**src/rtl/kypd_emulator.sv**
```systemverilog
// 4x4 keypad responder: queued key commands close one contact with bounce; rows answer col drives.
// Rows follow col after row_delay cycles; cmd_ready drops while the command FIFO is full or rst is high.

module kypd_fifo #(
  parameter int WIDTH = 28,
  parameter int DEPTH = 4
) (
  input  logic             clk,
  input  logic             rst,
  input  logic             push_i,
  input  logic [WIDTH-1:0] wdat_i,
  input  logic             pop_i,
  output logic [WIDTH-1:0] rdat_o,
  output logic             full_o,
  output logic             empty_o
);
  localparam int AW = $clog2(DEPTH);

  logic [WIDTH-1:0] mem_q [DEPTH];
  logic [AW:0]      wr_ptr_q;
  logic [AW:0]      rd_ptr_q;

  // Extra pointer bit distinguishes full from empty when the indices match.
  assign full_o  = (wr_ptr_q[AW] != rd_ptr_q[AW]) && (wr_ptr_q[AW-1:0] == rd_ptr_q[AW-1:0]);
  assign empty_o = (wr_ptr_q == rd_ptr_q);
  assign rdat_o  = mem_q[rd_ptr_q[AW-1:0]];

  always_ff @(posedge clk) begin
    if (rst) begin
      wr_ptr_q <= '0;
      rd_ptr_q <= '0;
    end else begin
      if (push_i && !full_o) begin
        mem_q[wr_ptr_q[AW-1:0]] <= wdat_i;
        wr_ptr_q                <= wr_ptr_q + 1'b1;
      end
      if (pop_i && !empty_o) begin
        rd_ptr_q <= rd_ptr_q + 1'b1;
      end
    end
  end
endmodule

module kypd_emulator #(
  parameter int fifo_depth     = 4,
  parameter int bounce_period  = 8,
  parameter int bounce_toggles = 4,
  parameter int gap_cycles     = 64,
  parameter int row_delay      = 2
) (
  input  logic        clk,
  input  logic        rst,
  input  logic        cmd_valid,
  output logic        cmd_ready,
  input  logic [3:0]  cmd_key,
  input  logic [23:0] cmd_hold,
  input  logic [3:0]  col,
  output logic [3:0]  row,
  output logic        key_active,
  output logic        busy,
  output logic        done
);
  typedef enum logic [2:0] {IDLE, BOUNCE_IN, HOLD, BOUNCE_OUT, GAP} state_t;

  localparam logic [23:0] PER_LAST = 24'(bounce_period - 1);
  localparam logic [23:0] TOG_LAST = 24'(bounce_toggles);
  localparam logic [23:0] GAP_LAST = 24'(gap_cycles - 1);
  localparam logic [23:0] GAP_PRE  = 24'(gap_cycles - 2);

  state_t      state_q;
  logic [23:0] cnt_q;
  logic [23:0] tog_q;
  logic [23:0] hold_q;
  logic [3:0]  key_q;
  logic        contact_q;
  logic        done_q;

  logic        fifo_full;
  logic        fifo_empty;
  logic        fifo_pop;
  logic [27:0] fifo_rdat;
  logic [3:0]  row_next;
  logic [3:0]  key_pos;
  logic [3:0]  row_pipe_q [row_delay];

  assign cmd_ready  = !fifo_full && !rst;
  assign fifo_pop   = (state_q == IDLE) && !fifo_empty;
  assign busy       = (state_q != IDLE) || !fifo_empty;
  assign key_active = contact_q;
  assign done       = done_q;
  assign row        = row_pipe_q[row_delay-1];

  kypd_fifo #(.WIDTH(28), .DEPTH(fifo_depth)) u_fifo (
    .clk     (clk),
    .rst     (rst),
    .push_i  (cmd_valid && cmd_ready),
    .wdat_i  ({cmd_key, cmd_hold}),
    .pop_i   (fifo_pop),
    .rdat_o  (fifo_rdat),
    .full_o  (fifo_full),
    .empty_o (fifo_empty)
  );

  // Returns {row index, column index} of a key on the physical layout.
  function automatic logic [3:0] key_to_pos(input logic [3:0] k);
    case (k)
      4'h1: key_to_pos = {2'd0, 2'd0};
      4'h2: key_to_pos = {2'd0, 2'd1};
      4'h3: key_to_pos = {2'd0, 2'd2};
      4'hA: key_to_pos = {2'd0, 2'd3};
      4'h4: key_to_pos = {2'd1, 2'd0};
      4'h5: key_to_pos = {2'd1, 2'd1};
      4'h6: key_to_pos = {2'd1, 2'd2};
      4'hB: key_to_pos = {2'd1, 2'd3};
      4'h7: key_to_pos = {2'd2, 2'd0};
      4'h8: key_to_pos = {2'd2, 2'd1};
      4'h9: key_to_pos = {2'd2, 2'd2};
      4'hC: key_to_pos = {2'd2, 2'd3};
      4'h0: key_to_pos = {2'd3, 2'd0};
      4'hF: key_to_pos = {2'd3, 2'd1};
      4'hE: key_to_pos = {2'd3, 2'd2};
      default: key_to_pos = {2'd3, 2'd3};
    endcase
  endfunction

  assign key_pos = key_to_pos(key_q);

  // Index 0 sits on the MSB of col/row, so the bit position is the inverted index.
  always_comb begin
    row_next = 4'hF;
    if (contact_q && !col[~key_pos[1:0]]) begin
      row_next[~key_pos[3:2]] = 1'b0;
    end
  end

  always_ff @(posedge clk) begin
    if (rst) begin
      for (int i = 0; i < row_delay; i++) row_pipe_q[i] <= 4'hF;
    end else begin
      row_pipe_q[0] <= row_next;
      for (int i = 1; i < row_delay; i++) row_pipe_q[i] <= row_pipe_q[i-1];
    end
  end

  always_ff @(posedge clk) begin
    if (rst) begin
      state_q   <= IDLE;
      cnt_q     <= '0;
      tog_q     <= '0;
      hold_q    <= 24'd1;
      key_q     <= '0;
      contact_q <= 1'b0;
      done_q    <= 1'b0;
    end else begin
      done_q <= 1'b0;
      case (state_q)
        IDLE: begin
          if (!fifo_empty) begin
            key_q     <= fifo_rdat[27:24];
            hold_q    <= (fifo_rdat[23:0] == 24'd0) ? 24'd1 : fifo_rdat[23:0];
            state_q   <= BOUNCE_IN;
            contact_q <= 1'b1;
            cnt_q     <= '0;
            tog_q     <= '0;
          end
        end
        BOUNCE_IN, BOUNCE_OUT: begin
          if (cnt_q == PER_LAST) begin
            cnt_q <= '0;
            if (tog_q == TOG_LAST) begin
              tog_q <= '0;
              if (state_q == BOUNCE_IN) begin
                state_q   <= HOLD;
                contact_q <= 1'b1;
              end else begin
                state_q   <= GAP;
                contact_q <= 1'b0;
                if (gap_cycles == 1) done_q <= 1'b1;
              end
            end else begin
              tog_q     <= tog_q + 24'd1;
              contact_q <= ~contact_q;
            end
          end else begin
            cnt_q <= cnt_q + 24'd1;
          end
        end
        HOLD: begin
          if (cnt_q == hold_q - 24'd1) begin
            cnt_q     <= '0;
            state_q   <= BOUNCE_OUT;
            contact_q <= 1'b0;
          end else begin
            cnt_q <= cnt_q + 24'd1;
          end
        end
        GAP: begin
          // done is raised one cycle early so the registered pulse lands on the last GAP cycle.
          if (cnt_q == GAP_LAST) begin
            cnt_q   <= '0;
            state_q <= IDLE;
          end else begin
            cnt_q <= cnt_q + 24'd1;
            if (cnt_q == GAP_PRE) done_q <= 1'b1;
          end
        end
        default: state_q <= IDLE;
      endcase
    end
  end
endmodule

```
**config.mk**
```make
export PLATFORM = ihp-sg13g2
export DESIGN_NAME = kypd_emulator
export DESIGN_NICKNAME = d
export VERILOG_FILES = /design/src/rtl/kypd_emulator.sv
export SDC_FILE = /design/constraint.sdc
export NUM_CORES = 1
export LEC_CHECK = 0
export BUFFER_PORTS_ARGS = -buffer_cell sg13g2_buf_4
export CORE_AREA = 18 18 242 245
export CTS_CLUSTER_SIZE = 8
export DETAILED_ROUTE_END_ITERATION = 12
export DIE_AREA = 0 0 260 263
export PLACE_DENSITY_LB_ADDON = 0.25
export SLEW_MARGIN = 20
export SYNTH_ARGS = -nofsm -noshare
export SYNTH_HDL_FRONTEND = slang
export SYNTH_SLANG_ARGS = --single-unit
export TNS_END_PERCENT = 5
```
**constraint.sdc**
```tcl
create_clock -name clk -period 2 [get_ports clk]
set_input_delay 0.1 -clock clk [delete_from_list [all_inputs] [get_ports clk]]
set_output_delay 0.1 -clock clk [all_outputs]
set_load 0.01 [all_outputs]
```
**ihp-sg13g2_excerpts/config.mk**
```make
# Some lines of ihp-sg13g2/config.mk
# The design's config.mk overrides what is set with ?=.
export DONT_USE_CELLS += \
sg13g2_lgcp_1 \
sg13g2_sighold \
sg13g2_slgcp_1 \
sg13g2_dfrbp_2
export CORE_MARGIN ?= 17.5
export PLACE_DENSITY ?= 0.65
export MIN_ROUTING_LAYER    ?= Metal2
export MAX_ROUTING_LAYER    ?= Metal5
```
**ihp-sg13g2_excerpts/tech.lef**
```lef
# Some lines of ihp-sg13g2/lef/sg13g2_tech.lef
LAYER Metal1
  TYPE ROUTING ;
  DIRECTION HORIZONTAL ;
  PITCH 0.42 ;
  WIDTH 0.16 ;
END Metal1
LAYER Metal2
  TYPE ROUTING ;
  DIRECTION VERTICAL ;
  PITCH 0.48 ;
  WIDTH 0.20 ;
END Metal2
LAYER Metal3
  TYPE ROUTING ;
  DIRECTION HORIZONTAL ;
  PITCH 0.42 ;
  WIDTH 0.20 ;
END Metal3
LAYER Metal4
  TYPE ROUTING ;
  DIRECTION VERTICAL ;
  PITCH 0.48 ;
  WIDTH 0.20 ;
END Metal4
LAYER Metal5
  TYPE ROUTING ;
  DIRECTION HORIZONTAL ;
  PITCH 0.42 ;
  WIDTH 0.20 ;
END Metal5
# Some lines of ihp-sg13g2/lef/sg13g2_stdcell.lef
SITE CoreSite
  CLASS CORE ;
  SIZE 0.48 BY 3.78 ;
END CoreSite
```
**ihp-sg13g2_excerpts/setRC.tcl**
```tcl
# Some lines of ihp-sg13g2/setRC.tcl
# Resistance in kohm and capacitance in pF, per um of wire. Final timing uses extracted values instead.
set_layer_rc -layer Metal2 -resistance 2.53519E-03 -capacitance 1.69121E-04
set_layer_rc -layer Metal3 -resistance 1.54329E-03 -capacitance 1.82832E-04
set_layer_rc -layer Metal4 -resistance 6.31424E-04 -capacitance 1.66454E-04
set_layer_rc -layer Metal5 -resistance 6.84051E-04 -capacitance 8.57431E-05
set_wire_rc -signal -resistance 2.07259E-03 -capacitance 1.73072E-04
set_wire_rc -clock -resistance 2.48603E-03 -capacitance 1.44812E-04
```
**ihp-sg13g2_excerpts/cells.lib**
```liberty
/* Parts of the Liberty data used for synthesis and timing (excerpt, values as in the source). It
   holds, for a selection of cell families, the type with the most total area after synthesis (run
   1). Some cells of the worst setup path after synthesis (run 1) are included. Some of that path's
   arcs have their delay table, with only the index points near the path's slews and loads. Of an
   arc's conditions, only those that set its delay on the path are kept. Further tables are
   examples, with their first few index points only. Everything else is left out. */
/* ihp-sg13g2/lib/sg13g2_stdcell_typ_1p20V_25C.lib */
library (sg13g2_stdcell_typ_1p20V_25C) {
  delay_model : table_lookup;
  capacitive_load_unit (1,pf);
  leakage_power_unit : "1pW";
  time_unit : "1ns";
  voltage_unit : "1V";
  nom_temperature : 25;
  nom_voltage : 1.2;
  operating_conditions (sg13g2_stdcell_typ_1p20V_25C) {
    process : 1;
    temperature : 25;
    voltage : 1.2;
  }
  lu_table_template (TIMING_DELAY_7x7ds1) {
    variable_1 : input_net_transition;
    variable_2 : total_output_net_capacitance;
  }
  power_lut_template (passive_POWER_7x1ds1) {
    variable_1 : input_transition_time;
  }
  cell (sg13g2_a221oi_1) {
    area : 14.5152;
    pin (Y) {
      direction : "output";
      function : "!((A1*A2)+(B1*B2)+C1)";
      max_capacitance : 0.3;
      timing () {
        related_pin : "C1";
        timing_sense : negative_unate;
        timing_type : combinational;
        when : "(!A1 * !A2 * B1 * !B2)";
        cell_fall (TIMING_DELAY_7x7ds1) {
          index_1 ("0.0186, 0.0966, 0.174");
          index_2 ("0.001, 0.0234, 0.039");
          values ( \
            "0.0251661, 0.0766591, 0.111326", \
            "0.0502462, 0.123242, 0.160686", \
            "0.0637931, 0.158347, 0.202122" \
          );
        }
      }
    }
    pin (A1) {
      direction : "input";
      capacitance : 0.00296655;
    }
    pin (A2) {
      direction : "input";
      capacitance : 0.00300247;
    }
    pin (B1) {
      direction : "input";
      capacitance : 0.00292453;
    }
    pin (B2) {
      direction : "input";
      capacitance : 0.00302059;
    }
    pin (C1) {
      direction : "input";
      capacitance : 0.0028559;
    }
  }
  cell (sg13g2_and2_1) {
    area : 9.072;
    pin (X) {
      direction : "output";
      function : "(A*B)";
      max_capacitance : 0.3;
      timing () {
        related_pin : "A";
        timing_sense : positive_unate;
        timing_type : combinational;
        cell_rise (TIMING_DELAY_7x7ds1) {
          index_1 ("0.0966, 0.174, 0.3294");
          index_2 ("0.001, 0.0234");
          values ( \
            "0.0984872, 0.168245", \
            "0.119611, 0.190195", \
            "0.149466, 0.222967" \
          );
        }
      }
    }
    pin (A) {
      direction : "input";
      capacitance : 0.00254256;
    }
    pin (B) {
      direction : "input";
      capacitance : 0.00253612;
    }
  }
  cell (sg13g2_buf_16) {
    area : 45.36;
    pin (X) {
      direction : "output";
      function : "A";
      max_capacitance : 4.8;
      timing () {
        related_pin : "A";
        timing_sense : positive_unate;
        timing_type : combinational;
        cell_fall (TIMING_DELAY_7x7ds1) {
          index_1 ("0.0186, 0.0966");
          index_2 ("0.001, 0.3744, 0.624");
          values ( \
            "0.0631229, 0.12956, 0.165312", \
            "0.100157, 0.167888, 0.203552" \
          );
        }
      }
    }
    pin (A) {
      direction : "input";
      capacitance : 0.0170499;
    }
  }
  cell (sg13g2_dfrbpq_1) {
    area : 48.9888;
    cell_leakage_power : 510.516;
    pin (Q) {
      direction : "output";
      function : "IQ";
      max_capacitance : 0.3;
    }
    pin (CLK) {
      direction : "input";
      capacitance : 0.00276968;
      internal_power () {
        rise_power (passive_POWER_7x1ds1) {
          index_1 ("0.0186, 0.0966, 0.174");
          values ( \
            "0.0110468, 0.0106605, 0.0106869" \
          );
        }
      }
    }
    pin (D) {
      direction : "input";
      capacitance : 0.00141962;
    }
    pin (RESET_B) {
      direction : "input";
      capacitance : 0.00508666;
    }
    ff (IQ,IQN) {
      clear : "RESET_B'";
      clocked_on : "CLK";
      next_state : "D";
    }
  }
  cell (sg13g2_mux2_1) {
    area : 18.144;
    cell_leakage_power : 246.339;
    pin (X) {
      direction : "output";
      function : "(!S*A0)+(S*A1)";
      max_capacitance : 0.3;
    }
    pin (A0) {
      direction : "input";
      capacitance : 0.00278055;
    }
    pin (A1) {
      direction : "input";
      capacitance : 0.00288461;
    }
    pin (S) {
      direction : "input";
      capacitance : 0.00505031;
    }
  }
  cell (sg13g2_nand2_1) {
    area : 7.2576;
    cell_leakage_power : 81.2456;
    pin (Y) {
      direction : "output";
      function : "!(A*B)";
      max_capacitance : 0.3;
    }
    pin (A) {
      direction : "input";
      capacitance : 0.00288593;
    }
    pin (B) {
      direction : "input";
      capacitance : 0.00297812;
    }
  }
  cell (sg13g2_nand4_1) {
    area : 10.8864;
    pin (Y) {
      direction : "output";
      function : "!(A*B*C*D)";
      max_capacitance : 0.3;
      timing () {
        related_pin : "A";
        timing_sense : negative_unate;
        timing_type : combinational;
        cell_fall (TIMING_DELAY_7x7ds1) {
          index_1 ("0.0966, 0.174");
          index_2 ("0.001, 0.0234");
          values ( \
            "0.0832838, 0.269501", \
            "0.101703, 0.302745" \
          );
        }
      }
    }
    pin (A) {
      direction : "input";
      capacitance : 0.00287103;
    }
    pin (B) {
      direction : "input";
      capacitance : 0.00301034;
    }
    pin (C) {
      direction : "input";
      capacitance : 0.00302907;
    }
    pin (D) {
      direction : "input";
      capacitance : 0.00299934;
    }
  }
  cell (sg13g2_nor4_2) {
    area : 21.7728;
    pin (Y) {
      direction : "output";
      function : "!(A+B+C+D)";
      max_capacitance : 0.6;
      timing () {
        related_pin : "A";
        timing_sense : negative_unate;
        timing_type : combinational;
        cell_rise (TIMING_DELAY_7x7ds1) {
          index_1 ("0.0186, 0.0966, 0.174");
          index_2 ("0.001, 0.0468, 0.078");
          values ( \
            "0.111204, 0.386114, 0.570494", \
            "0.13666, 0.41212, 0.597162", \
            "0.153314, 0.431654, 0.616906" \
          );
        }
      }
    }
    pin (A) {
      direction : "input";
      capacitance : 0.00575888;
    }
    pin (B) {
      direction : "input";
      capacitance : 0.00571716;
    }
    pin (C) {
      direction : "input";
      capacitance : 0.00567206;
    }
    pin (D) {
      direction : "input";
      capacitance : 0.00553397;
    }
  }
  cell (sg13g2_or3_1) {
    area : 12.7008;
    pin (X) {
      direction : "output";
      function : "(A+B+C)";
      max_capacitance : 0.3;
      timing () {
        related_pin : "B";
        timing_sense : positive_unate;
        timing_type : combinational;
        cell_fall (TIMING_DELAY_7x7ds1) {
          index_1 ("0.0966, 0.174, 0.3294, 0.6408");
          index_2 ("0.001, 0.0234");
          values ( \
            "0.156272, 0.231527", \
            "0.177169, 0.254006", \
            "0.209146, 0.28931", \
            "0.253286, 0.340232" \
          );
        }
      }
    }
    pin (A) {
      direction : "input";
      capacitance : 0.00259423;
    }
    pin (B) {
      direction : "input";
      capacitance : 0.00252763;
    }
    pin (C) {
      direction : "input";
      capacitance : 0.00240308;
    }
  }
  cell (sg13g2_xnor2_1) {
    area : 14.5152;
    cell_leakage_power : 194.767;
    pin (Y) {
      direction : "output";
      function : "!(A^B)";
      max_capacitance : 0.3;
    }
    pin (A) {
      direction : "input";
      capacitance : 0.00562179;
    }
    pin (B) {
      direction : "input";
      capacitance : 0.00508831;
    }
  }
}
```
Word level (Yosys, flattened, before mapping)
Memories as Yosys holds them, arrays and structs flattened. A register that Yosys moved wholly into a read port is not among the register bits.
Cells that the tools add are included.

storage, ports and cells
  register bits = 87
  bits in latches = 0
  bits in writable memories = 120
  memory bits (read-only) = 64
  input bits = 35
  output and inout bits = 8
  logic and storage cells = 111
  memories kept = 3

memories
  memory            depth  width  read ports  clocked after Yosys merged registers in  wr ports  line  RTL
  u_fifo.mem_q      4      28     1           1                                        1         19    logic [WIDTH-1:0] mem_q [DEPTH];
  (name not given)  16     4      1           1                                        0         106   case (k)
  row_pipe_q        2      4      2           0                                        2         84    logic [3:0] row_pipe_q [row_delay];

cells by class
  $add $sub $neg = 5
  multipliers = 0
  divide/modulo/power cells = 0
  magnitude comparators = 3
  equality and inequality tests = 17
  shift operators = 0
  mux-type cells = 40
  bitwise gates (word level) = 8
  reduce and logical (&&, ||, !) cells = 26

operators with widths
  kind                   count
  $mux 24                7
  $pmux 24 s4            1
  $add 24x1->24 const B  2
  $eq 24x3->1 const B    2
  $eq 24x6->1 const B    2
  $pmux 24 s2            1
  $eq 24x24->1           1
  $logic_not 24->1       1
  $sub 24x1->24 const B  1
  $mux 4                 5
  $mux 3                 6
  $mux 1                 14
  $pmux 3 s4             1
  $ne 2x2->1 const B     5
  $logic_and 1x1->1      8
  $add 3x1->3 const B    2
  $eq 3x2->1 const B     2
  $lt 2x3->1 const B     2
  $reduce_bool 3->1      2
  $reduce_and 5->1       1
  $logic_not 1->1        4
  $mux 2                 2
  $not 2->2              2
  $not 4->4              1
  20 further kinds       24

Logic depth before layout (Yosys ltp)
Gate-level depths: netlist (run 1).

  depth in word-level cells = 9
  depth in mapped cells = 12

Cells and area by module
From an unflattened synthesis (run 1), not the netlist that was laid out.

second synthesis, totals
  cell total of the unflattened synthesis = 999
  area total of the unflattened synthesis = 20,183.2 µm²

by module, submodules not included
  module         instances  cells an instance  area an instance (µm²)  sequential area each (µm²)
  kypd_emulator  1          669                10,144.2                4,556.0
  kypd_fifo      1          330                10,039.0                5,878.7

Worst setup path before layout (run 1)
No wires, ideal clock.

  path type = register to register
  from = reg hold_q[4]
  to = reg cnt_q[10]
  data arrival time = 1.595 ns
  required time = 1.869 ns
  path slack = 0.274 ns
  cell stages (with the launch flop) = 12
  path buffers = 3
  path through = dfrbpq_1 buf_16 nor4_2 nand4_1 or3_1 nor4_2 a221oi_1 nor4_2 and2_1 buf_8 buf_16 nor3_2

on the way
  longest elaborated chain between the ends = 4

ends and longest elaborated chain
  item                      line  RTL
  start: declaration        73    logic [23:0] hold_q;
  start signal: assignment  160   hold_q <= (fifo_rdat[23:0] == 24'd0) ? 24'd1 : fifo_rdat[23:0];
  $sub 24x1->24             189   if (cnt_q == hold_q - 24'd1) begin
  $eq 24x24->1              189
  $mux 24                   189
  $pmux 24 s4               156   case (state_q)
  end signal: assignment    185   cnt_q <= cnt_q + 24'd1;
  end signal: assignment    194   cnt_q <= cnt_q + 24'd1;
  end signal: assignment    203   cnt_q <= cnt_q + 24'd1;
  end: declaration          71    logic [23:0] cnt_q;

No other way between the ends.
A chain may end at the register's enable or synchronous reset.

Worst setup path after layout (run 1)
  from = reg state_q[0]
  to = reg cnt_q[23]

on the way
  longest elaborated chain between the ends = 4

ends and longest elaborated chain
  item                                             line  RTL
  start: declaration                               70    state_t state_q;
  start signal: assignment                         147   state_q <= IDLE;
  start signal: assignment                         161   state_q <= BOUNCE_IN;
  start signal: assignment                         173   state_q <= HOLD;
  $eq 3x1->1 / $eq 3x2->1 (equally long branches)  156
  $reduce_or 2->1                                  156
  $reduce_bool 4->1 (no line)                      n/a
  $reduce_and 2->1 (no line)                       n/a

Parallel ways exist; a longest one is shown, timed or not.

The excerpt's cells in the synthesized netlist (run 1)
cells by type
  cell              count  area (µm²)
  dfrbpq_1          213    10,434.6
  mux2_1            121    2,195.4
  nand2_1           98     711.2
  xnor2_1           35     508.0
  nand4_1           18     196.0
  buf_16            4      181.4
  or3_1             11     139.7
  a221oi_1          8      116.1
  nor4_2            5      108.9
  and2_1            9      81.6
  other types (24)  454    5,218.1
  all cells         976    19,891.1

Slew, load and delay along the worst setup path after synthesis (run 1)
No wires, ideal clock.

launch
  path type = register to register
  launch clock arrival = 0.0000 ns

arc by arc
  cell      timing arc  edges         input slew (ns)  output load (pF)  arc delay (ns)  output arrival (ns)
  dfrbpq_1  CLK to Q    rise to fall  0.0000           0.0168            0.1839          0.1839
  buf_16    A to X      fall to fall  0.0597           0.0285            0.0876          0.2714
  nor4_2    A to Y      fall to rise  0.0227           0.0084            0.1568          0.4283
  nand4_1   A to Y      rise to fall  0.1321           0.0140            0.2040          0.6323
  or3_1     B to X      fall to fall  0.1966           0.0163            0.2345          0.8668
  nor4_2    C to Y      fall to rise  0.0759           0.0029            0.1206          0.9874
  a221oi_1  C1 to Y     rise to fall  0.0936           0.0057            0.0645          1.0519
  nor4_2    B to Y      fall to rise  0.0814           0.0139            0.2044          1.2563
  and2_1    A to X      rise to rise  0.1825           0.0087            0.1456          1.4019
  buf_8     A to X      rise to rise  0.0532           0.0407            0.0883          1.4902
  buf_16    A to X      rise to rise  0.0350           0.0575            0.0751          1.5653
  nor3_2    B to Y      rise to fall  0.0289           0.0014            0.0301          1.5954

at the end point
  data arrival time = 1.5954 ns
  required time = 1.8693 ns
  path slack = 0.2740 ns

==> summary.txt, run 1 <==
Setup path
  • Worst reg2reg setup slack: between 0.15 and 0.2 ns
  • Crit end category: flip-flop
  • Crit Path Class: reg -> reg
  • CP Capture Point: cnt_q[23]
  • CP max FO: 6
  • RR Endpoint: cnt_q[23]
  • Reg2reg path depth: 9
  • Worst path required time: around 2.2 ns
  • Reg2reg start: state_q[0]
  • Worst setup path startpoint: state_q[0]
  • Startpoint Class: flip-flop
  • CP arrival: 2.02 ns

Global route
  • Total track usage: 6.35%
  • Maximum number of pins on one net before global-route repair: 9
  • Vias in the first global route: between 7,000 and 8,000
  • Global-route wire length before repair: between 50,000 and 60,000 um
  • Initial antenna violation count: 0
  • Grt ovf: 0

Clock tree
  • Cts bufs inserted: 32
  • Clk sinks: ~210
  • Clock transition at the registers of the reported paths: around 0.03 ns
  • Worst skew pair latency: around 0.30 ns
  • Clock H-tree levels: 2
  • CTS max path bufs: 3
  • CTS root buf: buf_8
  • CTS tree: built

STA
  • Tcrit/Tclk final: 92.4%
  • Measured slew at the worst slew-check pin: between 0.3 and 0.4 ns
  • Clock Skews: between 0.007 and 0.008 ns
  • RSZ-0062 raised after global routing: no
  • Max-slew headroom: between 80 and 90%
  • Final setup viols: 0
  • WHS: ~0.085 ns
  • Max Fclk: around 0.54 GHz
  • Pins over their fanout limit: 0
  • TNS Setup: 0 ns
  • Final setup margin: roughly 0.15 ns
  • Crit path time final: 1.85 ns
  • Final Hold Violating Endpoints: 0
  • Slew Viols, Final: 0

Placed design
  • Pre-CTS setup slack: roughly 0.08 ns
  • HPWL after DPL: around 25,000 um
  • PortBufs: 42
  • Placed Area: roughly 0.022 mm^2
  • GP Congestion: 0.477

Detailed routing
  • First-pass iteration count of the detailed router: 6
  • Routed WL per cell: 25.3 um
  • Routed wire length: between 30,000 and 40,000 um
  • Vias: ~7,400
  • Detailed Route Iter0 Violations: 268
  • Drc violations: 0
  • Via density per instance: between 5 and 6
  • Post-DRT Antenna Nets: 0

Pwr
  • Pleak: around 1.8 uW
  • Overall power: around 14,000 uW
  • Maximum VDD drop: ~12 mV
  • Power per cell area: between 500 and 600 mW/mm^2

Cells and area
  • Fin nets: 1,334
  • Area growth syn-to-layout: 20.2%
  • Diodes inserted: 0
  • Share of cells above drive strength 1: around 9.8%
  • Finished Cell Area: ~0.024 mm^2

Synth
  • Syn avg cell area: 20.4 um^2
  • Sequential fraction of the synthesis area: 52.5%
  • Main area contributors after synthesis: dfrbpq_1 52%, mux2_1 11%, mux4_1 5.6%
  • Synth Register Bits: about 210
  • Post-synth top area cell: dfrbpq_1
  • Synth warn: 1
  • Syn Inst Count: about 980
  • Synth top area share: 52.5%
  • Post-synth top cells: 213 x dfrbpq_1, 121 x mux2_1, 98 x nand2_1
  • Mapped Area: 0.0199 mm^2
  • Most frequent cell after synthesis: dfrbpq_1
  • Yosys cell types: 34
  • Main synth FF type: dfrbpq_1

Floorplan
  • Vert. Die Dim: between 200 and 300 um
  • TAP cells: 0
  • I/O Pins: 43
  • Core Footprint: 0.0499 mm^2
  • Die area: approximately 0.07 mm^2
  • Die W: 260 um
  • FP Rows: 59
  • Starting Density: 39.9%

Worst hold path
  • Worst hold start: cmd_valid
  • Min-Delay Path Class: in -> reg

Run status
  • Status: finished clean

Run
  • Max-cap violation count: 0
[worst max-delay path: stages, from the launching register on]
cell and delay, ns:
dfrbpq_1 0.22, o21ai_1 0.21, nand4_1 0.19, nor3_1 0.25
nand3_1 0.14, buf_4 0.11, nor4_1 0.26, nand2_1 0.12
xor2_1 0.12, nor3_2 0.09
[what timing repair did]
| action | 4_1_cts | 5_1_grt |
|---|---|---|
| setup buffers | 0 | 1 |
| hold buffers | 28 | 0 |
| setup endpoints to repair | 0 | 22 |
| hold endpoints to repair | 110 | 0 |
| gates resized for setup | 0 | 3 |
[power breakdown]
part	internal, uW	switching, uW	total, uW
registers	6850	366	7210
clock network	2240	1220	3470
logic	1710	1740	3450
total	10800	3330	14100
[sequential cells by signal (all words and copies together) (netlist names), named ones only]
| register | flops |
|---|---|
| cnt_q | 24 |
| done | 1 |
| hold_q | 24 |
| key_active | 1 |
| key_pos | 4 |
| key_q | 4 |
| row_pipe_q | 8 |
| state_q | 3 |
| tog_q | 24 |
| u_fifo.mem_q | 112 |
| u_fifo.rd_ptr_q | 3 |
| u_fifo.wr_ptr_q | 3 |
[cell families after synthesis]
| logic type | share of synthesized area (%) |
|---|---|
| other | 0.0365 |
| XOR/XNOR | 5.11 |
| AND/OR/NAND/NOR | 17.1 |
| multiplexers | 16.6 |
| AO/OA/AOI/OAI | 3.72 |
| buffers and inverters | 5.02 |
| flip-flops | 52.5 |
[worst min path at each step]
stage	cells after the start	to
after floorplan	1	u_fifo.mem_q[0][12]
after global placement	1	row_pipe_q[0][6]
after detailed placement	1	row_pipe_q[0][7]
after CTS	4	u_fifo.wr_ptr_q[1]
after global routing	4	u_fifo.wr_ptr_q[0]
final	4	u_fifo.wr_ptr_q[0]
[final cells by class]
class | instances | area [um^2]
inverter | 30 | 163
fill | 2805 | 26000
sequential | 213 | 10400
multi-input combinational | 650 | 8470
tie | 213 | 1550
timing repair buffer | 159 | 1890
clock buffer | 34 | 1410
[stage by stage]
| stage | util [%] | cells |
|---|---|---|
| after global routing | 47.9 | 1299 |
| after global placement | 44.1 | 1236 |
| after detailed placement | 44.1 | 1236 |
| after floorplan | - | 1188 |
| after CTS | 47.9 | 1298 |
| final | 47.9 | 1299 |
[cells in the final DEF (no fill, tap or decap), types with 10 or more instances in the layout]
cell type	n
buf_4	47
o21ai_1	12
xor2_1	35
inv_1	30
buf_1	69
nor3_1	28
dfrbpq_1	213
nand2_1	98
a21oi_1	45
nor2_1	67
nor3_2	23
nand4_1	18
tiehi	213
xnor2_1	35
mux4_1	29
nand3_1	20
dlygate4sd3_1	28
nor4_1	25
buf_8	14
or3_1	11
mux2_1	121
buf_16	28
or2_1	10
[layer usage]
metal   global-route usage [%]  vias to the layer above  wire (um)
Metal1                       -                     4060          -
Metal2                    15.5                     3264      17600
Metal3                    10.4                       63      14700
Metal4                  0.0445                        0        538
Metal5                       0                        -          0
Note: power is estimated with default switching activity, not from simulation.
==> run 2, diff against run 1 <==
--- a/config.mk
+++ b/config.mk
@@ -6,11 +6,12 @@
 export NUM_CORES = 1
 export LEC_CHECK = 0
 export BUFFER_PORTS_ARGS = -buffer_cell sg13g2_buf_4
-export CORE_AREA = 18 18 242 245
+export CORE_AREA = 20 20 244 247
 export CTS_CLUSTER_SIZE = 8
 export DETAILED_ROUTE_END_ITERATION = 12
-export DIE_AREA = 0 0 260 263
+export DIE_AREA = 0 0 264 267
 export PLACE_DENSITY_LB_ADDON = 0.25
+export REMOVE_ABC_BUFFERS = 1
 export SLEW_MARGIN = 20
 export SYNTH_ARGS = -nofsm -noshare
 export SYNTH_HDL_FRONTEND = slang
==> run 2 against run 1 <==
Against the previous run:
- clock power hardly changed
- via count shrank 1.9%
- routed wire length is 0.78% lower
- non-clock buffer count rose by 1
- largest power group unchanged
==> summary.txt, run 2 (synthesized netlist as in run 1, its figures left out) <==
Run status
  • Status: finished clean (unchanged)

Global route
  • Maximum number of pins on one net before global-route repair: 9 (unchanged)
  • Initial antenna violation count: 0 (unchanged)
  • Global-route wire length before repair: 51,800 um (was 52,400 um)
  • Total track usage: 6.12% (was 6.35%)
  • Vias in the first global route: 7,800 (was 7,903)
  • Grt ovf: 0 (unchanged)

Setup path
  • CP max FO: 7 (was 6)
  • CP Cell Sequence: nor4_2 > nand4_1 > buf_1 > or3_1 > nor4_2 > nor3_2 > nor4_1 > and2_1 > buf_2 > nor3_2 (was o21ai_1 > nand4_1 > nor3_1 > nand3_1 > buf_4 > nor4_1 > nand2_1 > xor2_1 > nor3_2)
  • Startpoint Class: flip-flop (unchanged)
  • Crit end category: flip-flop (unchanged)
  • Worst path required time: 2.18 ns (was 2.17 ns)
  • Crit Path Class: reg -> reg (unchanged)
  • Slowest cell on crit path: nor4_1 (unchanged)
  • Slowest cell delay on critical path: 0.23 ns (was 0.26 ns)
  • CP arrival: 2.04 ns (was 2.02 ns)

Pwr
  • Power per cell area: 590 mW/mm^2 (was 591 mW/mm^2)
  • Overall power: 14,100 uW (about the same)
  • Maximum VDD drop: 8.03 mV (was 11.6 mV)
  • Clock Power Share: 24.5% (about the same)
  • Combinational share of power: 24.2% (was 24.4%)
  • Pleak: 1.76 uW (was 1.77 uW)
  • Flop pwr share: 51.3% (was 51.1%)
  • Internal power: 10,800 uW (about the same)
  • Switching power: 3310 uW (was 3330 uW)
  • Switch share: 23.5% (was 23.6%)

Placed design
  • Placed Area: 0.0219 mm^2 (was 0.0220 mm^2)
  • HPWL after DPL: 24,900 um (was 25,200 um)
  • GP Congestion: 0.480 (was 0.477)
  • PortBufs: 42 (unchanged)

STA
  • Final setup viols: 0 (unchanged)
  • Clock Skews: 0.0102 ns (was 0.00727 ns)
  • Final Hold Violating Endpoints: 0 (unchanged)
  • RSZ-0062 raised after global routing: no (unchanged)
  • Slew Viols, Final: 0 (unchanged)
  • Pins over their fanout limit: 0 (unchanged)
  • Crit path time final: 1.86 ns (was 1.85 ns)
  • Max-slew headroom: 84.6% (was 84.7%)
  • Measured slew at the worst slew-check pin: 0.385 ns (was 0.384 ns)
  • Max Fclk: 0.538 GHz (was 0.541 GHz)
  • Tcrit/Tclk final: 93.0% (was 92.4%)

Detailed routing
  • Vias: 7,248 (was 7,387)
  • Drc violations: 0 (unchanged)
  • Detailed Route Iter0 Violations: 220 (was 268)
  • Via density per instance: 5.58 (was 5.69)
  • Routed WL per cell: 25.1 um (was 25.3 um)
  • First-pass iteration count of the detailed router: 4 (was 6)
  • Routed wire length: 32,600 um (was 32,900 um)
  • Post-DRT Antenna Nets: 0 (unchanged)

Cells and area
  • Share of cells above drive strength 1: 9.69% (was 9.78%)
  • Area growth syn-to-layout: 19.9% (was 20.2%)
  • Largest register FFs: 112 (unchanged)
  • Fillers: 2,834 (was 2,805)
  • Finished Cell Area: 0.0238 mm^2 (was 0.0239 mm^2)
  • Diodes inserted: 0 (unchanged)
  • Most frequent cells in the layout: 213 x dfrbpq_1, 213 x tiehi, 121 x mux2_1 (unchanged)
  • Fin nets: 1,335 (was 1,334)

Floorplan
  • FP Rows: 59 (unchanged)
  • Starting Density: 39.9% (unchanged)
  • Die area: 0.0705 mm^2 (was 0.0684 mm^2)
  • Core Footprint: 0.0499 mm^2 (unchanged)
  • Die W: 264 um (was 260 um)
  • Vert. Die Dim: 267 um (was 263 um)
  • TAP cells: 0 (unchanged)
  • I/O Pins: 43 (unchanged)

Clock tree
  • Worst skew pair latency: 0.30 ns (about the same)
  • CTS max path bufs: 3 (unchanged)
  • Clk sinks: 213 (unchanged)
  • Cts bufs inserted: 32 (unchanged)
  • Clock transition at the registers of the reported paths: 0.03 ns (about the same)
  • CTS root buf: buf_8 (unchanged)
  • Clock H-tree levels: 2 (unchanged)
  • CTS tree: built (unchanged)

Run
  • Max-cap violation count: 0 (unchanged)

Worst hold path
  • Min-Delay Path Class: in -> reg (unchanged)
run 2: cell count changes in the layout (fill, tap and decap cells not counted), sizes merged:
cell / change
buf: +1
run 2: worst paths after layout:
check / start / end / slack, ns / cells past startpoint
setup / recovery: hold_q[4] / cnt_q[8] / 0.14 / 10
hold / removal: rst / key_q[2] / 0.05 / 2
setup reg to reg: hold_q[4] / cnt_q[8] / 0.14 / 10
hold reg to reg: row_pipe_q[0][1] / row_pipe_q[0][5] / 0.28 / 1
run 2: area by class of cell:
type / count / area, um^2 / area share (%)
flip-flops and latches: 213 / 10400 / 43.8
tie cells: 213 / 1550 / 6.48
inverters: 30 / 163 / 0.685
repair buffers: 160 / 1790 / 7.51
clock buffers: 34 / 1410 / 5.92
multi-input cells: 650 / 8500 / 35.6
run 2: power by group through the flow:
stage                     Combinational (uW)  Clock [uW]  Sequential, uW
after floorplan                         2320           0            7280
after global placement                  3330           0            7250
after detailed placement                3370           0            7270
after CTS                               3420        3510            7220
after global routing                    3770        3660            7280
final                                   3410        3450            7210
run 2: worst max-delay path: cells and delay by family (launching register included):
kind          cells  cell delay, ns
simple gates      8            1.26
buf+inv           2            0.31
flops             1            0.18
run 2: per-layer routing:
metal | vias to the layer above | routed length (um) | global-route usage [%]
Metal1 | 4055 | - | -
Metal2 | 3138 | 17900 | 14.9
Metal3 | 55 | 14400 | 10.0
Metal4 | 0 | 354 | 0
Metal5 | - | 0 | 0
run 2: metrics by stage:
| step | util [%] | setup TNS [ns] | worst slack (ns) | hold slack (ns) | std cells |
|---|---|---|---|---|---|
| 6_report | 47.8 | 0 | 0.140 | 0.0498 | 1300 |
| 3_5_place_dp | 44.0 | 0 | 0.0803 | 0.269 | 1238 |
| 3_3_place_gp | 44.0 | 0 | 0.124 | 0.271 | 1238 |
| 4_1_cts | 47.7 | 0 | 0.0706 | 0.0517 | 1300 |
| 2_1_floorplan | - | -32.57 | -0.540 | 0.153 | 1106 |
| 5_1_grt | 47.8 | 0 | 0.000270 | 0.0605 | 1300 |
run 2: timing repair:
item	4_1_cts	5_1_grt
setup endpoints to repair	0	30
resized for setup	0	5
hold endpoints to repair	107	0
setup buffers	0	0
hold buffers	28	0
==> run 3, diff against run 2 <==
--- a/config.mk
+++ b/config.mk
@@ -6,14 +6,15 @@
 export NUM_CORES = 1
 export LEC_CHECK = 0
 export BUFFER_PORTS_ARGS = -buffer_cell sg13g2_buf_4
-export CORE_AREA = 20 20 244 247
+export CORE_AREA = 20 20 246 249
 export CTS_CLUSTER_SIZE = 8
 export DETAILED_ROUTE_END_ITERATION = 12
-export DIE_AREA = 0 0 264 267
+export DIE_AREA = 0 0 266 269
 export PLACE_DENSITY_LB_ADDON = 0.25
 export REMOVE_ABC_BUFFERS = 1
 export SLEW_MARGIN = 20
 export SYNTH_ARGS = -nofsm -noshare
 export SYNTH_HDL_FRONTEND = slang
+export SYNTH_HIERARCHICAL = 1
 export SYNTH_SLANG_ARGS = --single-unit
 export TNS_END_PERCENT = 5
==> run 3 against run 2 <==
Against the previous run:
- flip-flop and latch count unchanged
- clock skew fell by 0.0023 ns
- hold slack improved by 0.078 ns
- area after synthesis rose by 1.5%
- highest routed layer unchanged
- routed wire length fell by 0.64%
- register-to-register slack worse by 0.07 ns
- die area grew 1.5%
- sequential power decreased by 9.6%
- via count rose by 3.5%
==> summary.txt, run 3 <==
Floorplan
  • Vert. Die Dim: 269 um (was 267 um)
  • I/O Pins: 43 (unchanged)
  • Die area: 0.0716 mm^2 (was 0.0705 mm^2)
  • FP Rows: 59 (unchanged)
  • Starting Density: 40.1% (was 39.9%)
  • Die W: 266 um (was 264 um)
  • Core Footprint: 0.0503 mm^2 (was 0.0499 mm^2)
  • TAP cells: 0 (unchanged)

Synth
  • Main synth FF type: dfrbpq_1 (unchanged)
  • Syn avg cell area: 20.2 um^2 (was 20.4 um^2)
  • Main area contributors after synthesis: dfrbpq_1 52%, mux2_1 10%, mux4_1 5.3% (was dfrbpq_1 52%, mux2_1 11%, mux4_1 5.6%)
  • Largest family of logic cells by synthesized area: simple AND/OR/NAND/NOR gates (unchanged)
  • Most frequent cell after synthesis: dfrbpq_1 (unchanged)
  • Compound-Gate Fraction of Synth Area: 4.61% (was 3.72%)
  • Mapped Area: 0.0202 mm^2 (was 0.0199 mm^2)
  • Mux cell area share after synthesis: 15.7% (was 16.6%)
  • Sequential fraction of the synthesis area: 51.7% (was 52.5%)
  • Synth top area share: 51.7% (was 52.5%)
  • Post-synth top cells: 213 x dfrbpq_1, 116 x mux2_1, 91 x nand2_1 (was 213 x dfrbpq_1, 121 x mux2_1, 98 x nand2_1)
  • Synth Register Bits: 213 (unchanged)
  • Yosys cell types: 35 (was 34)
  • Simple-gate portion of the synthesized area: 16.5% (was 17.1%)
  • Syn Inst Count: 999 (was 976)
  • Xor and xnor area share after synthesis: 5.25% (was 5.11%)
  • Post-synth top area cell: dfrbpq_1 (unchanged)
  • Synth warn: 4 (was 1)

Cells and area
  • Fillers: 2,834 (unchanged)
  • Largest register FFs: 112 (unchanged)
  • Diodes inserted: 0 (unchanged)
  • Fin nets: 1,371 (was 1,335)
  • Finished Cell Area: 0.0241 mm^2 (was 0.0238 mm^2)
  • Most frequent cells in the layout: 213 x dfrbpq_1, 213 x tiehi, 116 x mux2_1 (was 213 x dfrbpq_1, 213 x tiehi, 121 x mux2_1)
  • Fin util: 47.8% (about the same)
  • Share of cells above drive strength 1: 8.91% (was 9.69%)
  • Area growth syn-to-layout: 19.2% (was 19.9%)

Pwr
  • Internal power: 9250 uW (was 10,800 uW)
  • Pleak: 1.79 uW (was 1.76 uW)
  • Switch share: 17.9% (was 23.5%)
  • Maximum VDD drop: 9.32 mV (was 8.03 mV)
  • Flop pwr share: 57.9% (was 51.3%)
  • Power per cell area: 468 mW/mm^2 (was 590 mW/mm^2)
  • Combinational share of power: 11.2% (was 24.2%)
  • Clock Power Share: 30.9% (was 24.5%)
  • Switching power: 2010 uW (was 3310 uW)

STA
  • Final setup margin: 0.0747 ns (was 0.140 ns)
  • RSZ-0062 raised after global routing: yes (was no)
  • TNS Setup: 0 ns (unchanged)
  • Final setup viols: 0 (unchanged)
  • Max Fclk: 0.519 GHz (was 0.538 GHz)
  • Measured slew at the worst slew-check pin: 0.332 ns (was 0.385 ns)
  • Final Hold Violating Endpoints: 0 (unchanged)
  • Clock Skews: 0.00788 ns (was 0.0102 ns)
  • Tcrit/Tclk final: 96.3% (was 93.0%)
  • Pins over their fanout limit: 0 (unchanged)
  • Max-slew headroom: 86.8% (was 84.6%)
  • Crit path time final: 1.93 ns (was 1.86 ns)
  • Slew Viols, Final: 0 (unchanged)

Global route
  • Maximum number of pins on one net before global-route repair: 9 (unchanged)
  • Global-route wire length before repair: 51,200 um (was 51,800 um)
  • Initial antenna violation count: 0 (unchanged)
  • Vias in the first global route: 7,987 (was 7,800)
  • Total track usage: 5.95% (was 6.12%)
  • Grt ovf: 0 (unchanged)

Setup path
  • CP arrival: 2.12 ns (was 2.04 ns)
  • Crit Path Class: reg -> reg (unchanged)
  • Startpoint Class: flip-flop (unchanged)
  • CP max FO: 8 (was 7)
  • Crit end category: flip-flop (unchanged)
  • Worst path required time: 2.19 ns (was 2.18 ns)

Detailed routing
  • First-pass iteration count of the detailed router: 4 (unchanged)
  • Routed WL per cell: 24.3 um (was 25.1 um)
  • Vias: 7,504 (was 7,248)
  • Detailed Route Iter0 Violations: 207 (was 220)
  • Routed wire length: 32,400 um (was 32,600 um)
  • Post-DRT Antenna Nets: 0 (unchanged)
  • Drc violations: 0 (unchanged)
  • Via density per instance: 5.62 (was 5.58)

Run
  • Max-cap violation count: 0 (unchanged)

Clock tree
  • CTS tree: built (unchanged)
  • Cts bufs inserted: 32 (unchanged)
  • Clock transition at the registers of the reported paths: 0.03 ns (about the same)
  • CTS root buf: buf_8 (unchanged)
  • Worst skew pair latency: 0.31 ns (was 0.30 ns)
  • Clk sinks: 213 (unchanged)
  • Clock H-tree levels: 2 (unchanged)
  • CTS max path bufs: 3 (unchanged)

Placed design
  • Pre-CTS setup slack: -0.0123 ns (was 0.0803 ns)
  • GP Congestion: 0.486 (was 0.480)
  • Placed Area: 0.0221 mm^2 (was 0.0219 mm^2)
  • PortBufs: 42 (unchanged)
  • HPWL after DPL: 24,700 um (was 24,900 um)

Worst hold path
  • Min-Delay Path Class: in -> reg (unchanged)

Run status
  • Status: finished clean (unchanged)
-- run 3: per-stage QoR --
step	hold WS (ns)	power, uW	instances
after floorplan	0.153	7390	1136
after global placement	0.270	7770	1270
after detailed placement	0.273	7790	1270
after CTS	0.102	11300	1332
after global routing	0.107	11600	1336
final	0.128	11300	1336
-- run 3: cells by family after synthesis --
| kind of cell | after synthesis |
|---|---|
| AND/OR/NAND/NOR | 359 |
| flip-flops | 213 |
| multiplexers | 144 |
| buffers and inverters | 111 |
| AO/OA/AOI/OAI | 97 |
| XOR/XNOR | 73 |
| other | 2 |
-- run 3: timing repair --
item	4_1_cts	5_1_grt
endpoints found under the hold margin	104	0
hold buffers	28	0
endpoints found under the setup margin	16	27
pin swaps	0	9
setup buffers	0	4
cloned	0	0
gates resized for setup	2	7
-- run 3: power groups by stage --
stage,Clock (uW),Sequential (uW),Combinational (uW)
floorplan,0,6530,863
global placement,0,6570,1200
detailed placement,0,6580,1210
CTS,3530,6530,1250
global route,3680,6560,1400
finish,3480,6520,1260
-- run 3: cell type report --
class / count / area (um^2) / area share (%)
clock buffers: 34 / 1410 / 5.87
tie cells: 213 / 1550 / 6.43
flip-flops and latches: 213 / 10400 / 43.4
multi-input cells: 673 / 8510 / 35.4
repair buffers: 166 / 1940 / 8.08
inverters: 37 / 207 / 0.860
-- run 3: path summary, 6_finish.rpt --
path                    from                  to  slack [ns]  depth (start not counted)
setup reg to reg   hold_q[4]            cnt_q[5]        0.07                         10
hold / removal     cmd_valid  u_fifo/wr_ptr_q[0]        0.13                          4
hold reg to reg   key_pos[3]    row_pipe_q[0][0]        0.28                          1
setup / recovery   hold_q[4]            cnt_q[5]        0.07                         10
-- run 3: per-layer routing --
metal,track usage (%),up-vias,wire length [um]
Metal5,0,-,0
Metal1,-,4159,-
Metal3,10.0,78,14500
Metal2,14.1,3267,17500
Metal4,0,0,426
-- run 3: critical path, cell delays in order (launching register included) --
cell	delay, ns
dfrbpq_1	0.21
or4_1	0.29
nor4_2	0.24
buf_1	0.12
a21oi_1	0.06
nor4_1	0.14
a221oi_1	0.08
or4_1	0.25
o21ai_1	0.19
buf_2	0.18
nor2_1	0.05
